### config.mk
export PLATFORM = ihp-sg13g2
export DESIGN_NAME = condicionador_botoes
export DESIGN_NICKNAME = d
export VERILOG_FILES = /design/src/rtl/condicionador_botoes.sv
export SDC_FILE = /design/constraint.sdc
export NUM_CORES = 1
export LEC_CHECK = 0
export BUFFER_PORTS_ARGS = -buffer_cell sg13g2_buf_2
export CAP_MARGIN = 10
export CELL_PAD_IN_SITES_DETAIL_PLACEMENT = 1
export CELL_PAD_IN_SITES_GLOBAL_PLACEMENT = 1
export CORE_ASPECT_RATIO = 0.8
export CORE_MARGIN = 20
export CORE_UTILIZATION = 30
export CTS_CLUSTER_SIZE = 8
export DETAILED_ROUTE_END_ITERATION = 10
export GPL_TIMING_DRIVEN = 0
export PLACE_DENSITY = 0.5
export SYNTH_ARGS = -nofsm -noshare
export SYNTH_HDL_FRONTEND = slang
export SYNTH_SLANG_ARGS = --single-unit
### constraint.sdc
create_clock -name clock -period 1.95 [get_ports clock]
set_input_delay 0.39 -clock clock [delete_from_list [all_inputs] [get_ports clock]]
set_output_delay 0.39 -clock clock [all_outputs]
set_load 0.05 [all_outputs]
### src/rtl/condicionador_botoes.sv
// -----------------------------------------------------------------------------
// condicionador_botoes
//
// Conditions four raw push-button levels for a game FSM. Each button is
// brought into the clock domain by a two-stage synchronizer. A press is
// accepted only after DEBOUNCE_CICLOS consecutive identical samples, and a
// release only after a run of zero samples. A filtered press produces at most
// one outcome:
//   - one-hot pattern with habilita=1 -> jogada_feita pulse and jogada updated
//   - two or more buttons             -> invalida pulse
//   - one-hot pattern with habilita=0 -> silently discarded
//
// Parameters
//   DEBOUNCE_CICLOS : stable samples required (2..65535), default 500
//
// Ports
//   clock        : system clock, rising edge
//   reset        : asynchronous, active-low reset
//   botoes[3:0]  : raw asynchronous button levels, 1 = pressed
//   habilita     : downstream FSM accepts a move (sampled on the decision edge)
//   jogada[3:0]  : one-hot code of the last accepted move (held)
//   jogada_feita : single-cycle pulse, move accepted
//   invalida     : single-cycle pulse, multi-button press rejected
//   tem_jogada   : high while a debounced nonzero pattern is held
//   db_estado    : current FSM state code for debug display
// -----------------------------------------------------------------------------
module condicionador_botoes #(
    parameter int unsigned DEBOUNCE_CICLOS = 500
) (
    input  logic       clock,
    input  logic       reset,
    input  logic [3:0] botoes,
    input  logic       habilita,
    output logic [3:0] jogada,
    output logic       jogada_feita,
    output logic       invalida,
    output logic       tem_jogada,
    output logic [2:0] db_estado
);

    typedef enum logic [2:0] {
        OCIOSO        = 3'd0,
        FILTRANDO     = 3'd1,
        ACEITA        = 3'd2,
        REJEITA       = 3'd3,
        ESPERA_SOLTAR = 3'd4,
        FILTRA_SOLTAR = 3'd5
    } estado_t;

    // Counter value at which the stability run is complete.
    localparam logic [15:0] ALVO = 16'(DEBOUNCE_CICLOS - 1);

    estado_t     estado;
    logic [3:0]  sinc_p0;
    logic [3:0]  sinc;
    logic [3:0]  capturado;
    logic [15:0] contador;

    // Exactly one bit set.
    function automatic logic um_quente(input logic [3:0] v);
        return (v != 4'd0) && ((v & (v - 4'd1)) == 4'd0);
    endfunction

    // Two or more bits set.
    function automatic logic multiplos(input logic [3:0] v);
        return (v & (v - 4'd1)) != 4'd0;
    endfunction

    // Saturating increment: the counter never wraps back to zero.
    function automatic logic [15:0] inc_sat(input logic [15:0] c);
        return (c == 16'hFFFF) ? c : c + 16'd1;
    endfunction

    // ---- Stage p0 -> sinc: two-flop synchronizer ----------------------------
    always_ff @(posedge clock or negedge reset) begin
        if (!reset) begin
            sinc_p0 <= 4'd0;
            sinc    <= 4'd0;
        end else begin
            sinc_p0 <= botoes;
            sinc    <= sinc_p0;
        end
    end

    // ---- Debounce / decision FSM with registered outputs --------------------
    always_ff @(posedge clock or negedge reset) begin
        if (!reset) begin
            estado       <= OCIOSO;
            capturado    <= 4'd0;
            contador     <= 16'd0;
            jogada       <= 4'd0;
            jogada_feita <= 1'b0;
            invalida     <= 1'b0;
            tem_jogada   <= 1'b0;
        end else begin
            jogada_feita <= 1'b0;
            invalida     <= 1'b0;

            case (estado)
                OCIOSO: begin
                    if (sinc != 4'd0) begin
                        capturado <= sinc;
                        contador  <= 16'd0;
                        estado    <= FILTRANDO;
                    end
                end

                FILTRANDO: begin
                    if (sinc == 4'd0) begin
                        estado <= OCIOSO;
                    end else if (sinc != capturado) begin
                        // Pattern changed while bouncing: restart the run.
                        capturado <= sinc;
                        contador  <= 16'd0;
                    end else if (contador >= ALVO) begin
                        // habilita matters only on this edge.
                        tem_jogada <= 1'b1;
                        if (um_quente(capturado) && habilita) begin
                            estado       <= ACEITA;
                            jogada       <= capturado;
                            jogada_feita <= 1'b1;
                        end else begin
                            estado   <= REJEITA;
                            invalida <= multiplos(capturado);
                        end
                    end else begin
                        contador <= inc_sat(contador);
                    end
                end

                ACEITA, REJEITA: begin
                    estado <= ESPERA_SOLTAR;
                end

                ESPERA_SOLTAR: begin
                    // Extra buttons while held are ignored; only all-zero matters.
                    if (sinc == 4'd0) begin
                        estado     <= FILTRA_SOLTAR;
                        contador   <= 16'd0;
                        tem_jogada <= 1'b0;
                    end
                end

                FILTRA_SOLTAR: begin
                    if (sinc != 4'd0) begin
                        estado     <= ESPERA_SOLTAR;
                        tem_jogada <= 1'b1;
                    end else if (contador >= ALVO) begin
                        estado <= OCIOSO;
                    end else begin
                        contador <= inc_sat(contador);
                    end
                end

                default: begin
                    estado     <= OCIOSO;
                    tem_jogada <= 1'b0;
                end
            endcase
        end
    end

    assign db_estado = estado;

endmodule

==> impl_metrics.env, run 1 <==
export IMPL_tightestPinTransition_ps=331.0
export IMPL_n_tap_cell=0
export IMPL_p_int_w=0.001250
export IMPL_multiInputGateArea_um2=1134
export IMPL_synth_area_um2=3065
export IMPL_io_pins=17
export IMPL_post_route_min_period_ps=1603
export IMPL_vias_per_cell=6.556
export IMPL_synthDistinctLibCells=29
export IMPL_cts_buffers=9
export IMPL_start_kind="register"
export IMPL_grt_pass1_wl_um=8690
export IMPL_cts_resized=0
export IMPL_dieWidth_um=153
export IMPL_syn_inst=149
export IMPL_synthFlopType="dfrbpq_1"
export IMPL_crit_fanout=8
export IMPL_cap_violations=0
export IMPL_rsz0062_at_grt="no"
export IMPL_status="finished, final reports clean"
export IMPL_grt_pass1_vias=1345
export IMPL_grt_max_degree=9
export IMPL_slowest_delay_ps=200
export IMPL_ys_ff_latch=38
export IMPL_p_sw_w=0.0002160
export IMPL_ir_drop_v=0.003411
export IMPL_min_path_type="register to register"
export IMPL_max_freq_mhz=623.7
export IMPL_post_cts_setup_buffers=0
export IMPL_hold_end="sinc[3]"
export IMPL_path_clk_slew_ps=40
export IMPL_seqCellArea_um2=1862
export IMPL_wl_metal4_um=16
export IMPL_grt_overflow=0
export IMPL_synth_top_area_share_pct=60.75
export IMPL_routed_wl_metal3_um=2552
export IMPL_crit_start="db_estado[2]"
export IMPL_cpLargestDelayFamily="buffers and inverters"
export IMPL_cts_max_path_buffers=2
export IMPL_p_per_area_nw_per_um2=427.5
export IMPL_drt_iter0_drc=45
export IMPL_yosysMostFrequentCell="dfrbpq_1"
export IMPL_rrSetupSlack_ps=350
export IMPL_metal2_length_um=2855
export IMPL_gp_congestion=0.4740
export IMPL_fin_area_um2=3431
export IMPL_power_frac_comb_pct=3.5
export IMPL_post_drt_wl_per_cell_um=29.00
export IMPL_synth_area_top_cells="dfrbpq_1, mux2_1, a21oi_1"
export IMPL_fillers=678
export IMPL_drt_wl_total_um=5423
export IMPL_holdCritStartpoint="sinc_p0[3]"
export IMPL_finalHoldViolations=0
export IMPL_core_area_um2=9807
export IMPL_cts_tree="built"
export IMPL_drive_gt1_share_pct=17.11
export IMPL_p_leak_nw=398.9
export IMPL_ant_nets=0
export IMPL_antennaDiodeCount=0
export IMPL_drc=0
export IMPL_path_cells="buf_1 -> nor2b_1 -> mux2_1 -> buf_2 -> buf_1 -> and2_1 -> buf_2 -> buf_2 -> buf_1 -> nor2b_1"
export IMPL_cp_num_buf_inv=6
export IMPL_cp_arrival_ps=1710
export IMPL_h_tree_depth=3
export IMPL_clock_sinks=38
export IMPL_root_buffer="buf_4"
export IMPL_hold_buffers=0
export IMPL_required_ps=2050
export IMPL_worstHoldPathCells=0
export IMPL_post_dp_hpwl_um=4162
export IMPL_place_area_um2=3290
export IMPL_clkLatencyLatePin_ps=230
export IMPL_pwr_share_seq_pct=72.9
export IMPL_syn_area_per_cell_um2=20.57
export IMPL_port_buffers=16
export IMPL_p_clk_share_pct=23.6
export IMPL_maxSlewViolCount=0
export IMPL_relSlewSlack_pct=86.80
export IMPL_clock_skew_ps=5.689
export IMPL_die_area_um2=19950
export IMPL_post_route_period_util_pct=82.22
export IMPL_num_vias=1226
export IMPL_syn_nets=156
export IMPL_synth_seq_area_share_pct=60.75
export IMPL_die_h_um=130.4
export IMPL_fin_setup_tns_ps=0
export IMPL_layout_nets=194
export IMPL_cp_slowest_cell="dfrbpq_1"
export IMPL_p_sw_share_pct=14.73
export IMPL_crit_type="register to register"
export IMPL_r2r_start="db_estado[2]"
export IMPL_synth_warnings=1
export IMPL_initial_core_util_pct=31.25
export IMPL_area_delta_synth_final_pct=11.96
export IMPL_antenna_found_initial=0
export IMPL_synthTopCellsByCount="dfrbpq_1, a21oi_1, o21ai_1"
export IMPL_rr_endpoint="contador[15]"
export IMPL_dr_pass1_iters=3
export IMPL_grt_usage_pct=3.913
export IMPL_endpoint_kind="register"
export IMPL_r2r_cells=10
export IMPL_finalSetupViolCount=0
export IMPL_rows=23
export IMPL_drv_fanout=0
export IMPL_yosys_area_top_type="dfrbpq_1"
==> cells by family (layout without fill, tap and decap cells) <==
kind of cell	Yosys count	count (layout)	synth area share [%]
multiplexers	9	9	5.329
XOR/XNOR	6	6	2.842
AO/OA/AOI/OAI	31	31	9.888
flip-flops	38	38	60.75
buffers and inverters	7	45	2.250
AND/OR/NAND/NOR	58	58	18.95
==> sequential cells by signal, summed over array words and instances, names as in the netlist <==
register,flops
db_estado,3
sinc_p0,4
jogada_feita,1
sinc,4
jogada,4
capturado,4
tem_jogada,1
invalida,1
contador,16
==> per-stage QoR <==
stage	instances	util [%]	hold WS, ps	power (W)	worst slack, ps
CTS	187	34.99	195.2	0.001480	338.5
detailed placement	176	33.54	186.1	0.001133	364.5
finish	187	34.99	194.4	0.001467	346.7
global route	187	34.99	195.4	0.001510	225.7
floorplan	149	-	183.6	0.001106	703.5
global placement	165	32.73	184.8	0.001127	556.3
==> area by class of cell <==
type | count | share of cell area [%]
Timing Repair Buffer | 27 | 6.557
Clock inverter | 2 | 0.3173
Sequential cell | 38 | 54.26
Buffer | 5 | 1.692
Inverter | 2 | 0.3173
Clock buffer | 9 | 3.808
Multi-Input combinational cell | 104 | 33.05
==> worst max path at each step <==
stage | to | slack, ps | depth (start not counted)
floorplan | contador[5] | 700 | 6
global placement | jogada[0] | 560 | 5
detailed placement | contador[15] | 360 | 10
CTS | contador[15] | 340 | 10
global route | contador[6] | 230 | 9
finish | contador[15] | 350 | 10
==> routing by layer <==
| layer | up-vias | track usage (%) | part of all wire (%) |
|---|---|---|---|
| Metal4 | 0 | 0 | 0.30 |
| Metal3 | 7 | 6.657 | 47 |
| Metal1 | 637 | - | - |
| Metal2 | 582 | 9.293 | 53 |
| Metal5 | - | 0 | 0 |
==> cell usage in the layout (no fill, tap or decap), types with 7 or more instances in the layout <==
master,n
buf_4,9
a21oi_1,13
nor2_1,7
dfrbpq_1,38
mux2_1,9
buf_1,12
nor2b_1,10
buf_2,19
o21ai_1,13
nand2_1,8
==> power by group through the flow <==
stage	Sequential, W	Clock [W]	Combinational [W]
3_5_place_dp	0.00108	0	0.0000521
6_report	0.00107	0.000346	0.0000515
5_1_grt	0.00107	0.000383	0.0000571
2_1_floorplan	0.00108	0	0.0000268
4_1_cts	0.00107	0.000358	0.0000525
3_3_place_gp	0.00108	0	0.0000461
Power figures use the tool's default switching activity.
==> inputs of run 2 (changes only) <==
==> constraint.sdc (replaced) <==
create_clock -name clock -period 1.5 [get_ports clock]
set_input_delay 0.3 -clock clock [delete_from_list [all_inputs] [get_ports clock]]
set_output_delay 0.3 -clock clock [all_outputs]
set_load 0.05 [all_outputs]
==> run 2 against run 1 <==
  * Worst hold slack got worse by 35 ps
  * Critical path type unchanged
  * Utilization rose by 0.65 points
  * Largest power group unchanged
  * Setup slack got worse by 250 ps
  * Final cell count rose by 2.7%
==> impl_metrics.env, run 2 (synthesized netlist as in run 1, its figures left out) <==
export IMPL_status="finished, final reports clean"
export IMPL_port_buffers=16
export IMPL_drt_wl_total_um=5464
export IMPL_seqCellArea_um2=1862
export IMPL_clock_sinks=38
export IMPL_num_vias=1238
export IMPL_die_h_um=130.4
export IMPL_gp_congestion=0.4740
export IMPL_metal2_length_um=2884
export IMPL_die_area_um2=19950
export IMPL_finalPower_w=0.001910
export IMPL_ant_nets=0
export IMPL_cts_tree="built"
export IMPL_antenna_found_initial=0
export IMPL_wl_metal4_um=41
export IMPL_cts_max_path_buffers=2
export IMPL_top_layer_used="Metal4"
export IMPL_area_delta_synth_final_pct=14.03
export IMPL_cap_violations=0
export IMPL_initial_core_util_pct=31.25
export IMPL_cts_buffers=9
export IMPL_layout_commonest_cell="dfrbpq_1"
export IMPL_required_ps=1610
export IMPL_cp_arrival_ps=1520
export IMPL_finish_utilization_pct=35.63
export IMPL_finalSetupViolCount=0
export IMPL_top_register="contador"
export IMPL_maxSlewViolCount=0
export IMPL_fin_setup_tns_ps=0
export IMPL_core_area_um2=9807
export IMPL_crit_type="register to register"
export IMPL_drv_fanout=0
export IMPL_io_pins=17
export IMPL_post_route_min_period_ps=1407
export IMPL_grt_max_degree=9
export IMPL_grt_usage_pct=3.918
export IMPL_ir_drop_v=0.005274
export IMPL_p_leak_nw=395.6
export IMPL_max_freq_mhz=710.7
export IMPL_multiInputGateArea_um2=1138
export IMPL_grt_pass1_vias=1349
export IMPL_root_buffer="buf_4"
export IMPL_finalHoldViolations=0
export IMPL_drc=0
export IMPL_routed_wl_metal3_um=2538
export IMPL_post_route_period_util_pct=93.80
export IMPL_final_cell_mix="dfrbpq_1, buf_2, a21oi_1, o21ai_1, buf_4"
export IMPL_n_tap_cell=0
export IMPL_vias_per_cell=6.448
export IMPL_antennaDiodeCount=0
export IMPL_drt_iter0_drc=59
export IMPL_post_dp_hpwl_um=4162
export IMPL_p_per_area_nw_per_um2=546.5
export IMPL_dr_pass1_iters=4
export IMPL_clock_skew_ps=5.998
export IMPL_drive_gt1_share_pct=20.83
export IMPL_grt_pass1_wl_um=8697
export IMPL_relSlewSlack_pct=87.33
export IMPL_start_kind="register"
export IMPL_dieWidth_um=153
export IMPL_clkLatencyLatePin_ps=230
export IMPL_tightestPinTransition_ps=317.7
export IMPL_fillers=676
export IMPL_min_path_type="input port to register"
export IMPL_largest_reg_flops=16
export IMPL_layout_nets=199
export IMPL_rsz0062_at_grt="no"
export IMPL_path_clk_slew_ps=40
export IMPL_endpoint_kind="register"
export IMPL_post_drt_wl_per_cell_um=28.46
export IMPL_place_inst=176
export IMPL_grt_overflow=0
export IMPL_rows=23
export IMPL_instances_no_fill=192
export IMPL_h_tree_depth=3
export IMPL_crit_fanout=8
==> run 2: changes by cell type in the layout (fill, tap and decap cells not counted), sizes merged <==
cell	before	now
buf	41	46
==> run 2: what timing repair did <==
item                                    CTS  global route
pin swaps                                 0             3
hold endpoints to repair                  0             0
setup buffers                             0             5
hold buffers                              0             0
endpoints found under the setup margin   16            20
resized for setup                         4             4
==> run 2: worst paths after layout <==
check / start / endpoint / slack [ps] / depth (start not counted)
min: botoes[0] / sinc_p0[0] / 160 / 1
max reg2reg: sinc[1] / contador[15] / 90 / 9
min reg2reg: sinc_p0[3] / sinc[3] / 190 / 0
max in group asynchronous: reset / sinc_p0[3] / 600 / 4
min in group asynchronous: reset / contador[8] / 400 / 2
max: sinc[1] / contador[15] / 90 / 9
==> run 2: layout make-up <==
| class | count | share of cell area [%] |
|---|---|---|
| buffer | 5 | 1.713 |
| clock buffer | 9 | 3.738 |
| clock inverter | 2 | 0.3115 |
| inverter | 2 | 0.3115 |
| multi-input combinational | 104 | 32.55 |
| sequential | 38 | 53.27 |
| timing repair buffer | 32 | 8.100 |
==> run 2: stage by stage <==
step	worst slack (ps)	hold WS, ps	area, um2
6_report	93.03	159.1	3495
5_1_grt	3.311	135.6	3495
4_1_cts	2.147	149.6	3438
3_5_place_dp	-85.54	186.1	3290
3_3_place_gp	106.3	184.8	3210
2_1_floorplan	253.5	183.6	3065
==> run 2: layer usage <==
metal	track usage, %	vias to the layer above
Metal1	-	645
Metal2	9.316	583
Metal3	6.657	10
Metal4	0	0
Metal5	0	-
==> run 2: worst max-delay path: stages, from the launching register on <==
cell	delay, ps
dfrbpq_1	210
or4_1	250
mux2_1	150
buf_2	80
buf_2	110
and2_1	100
buf_2	120
buf_2	110
buf_2	120
nor2b_1	50
==> run 2: power breakdown <==
part / total, W / internal [W] / switching (W)
logic: 0.0000686 / 0.0000282 / 0.0000403
clock network: 0.000452 / 0.000224 / 0.000228
registers: 0.00139 / 0.00137 / 0.0000148
total: 0.00191 / 0.00163 / 0.000283
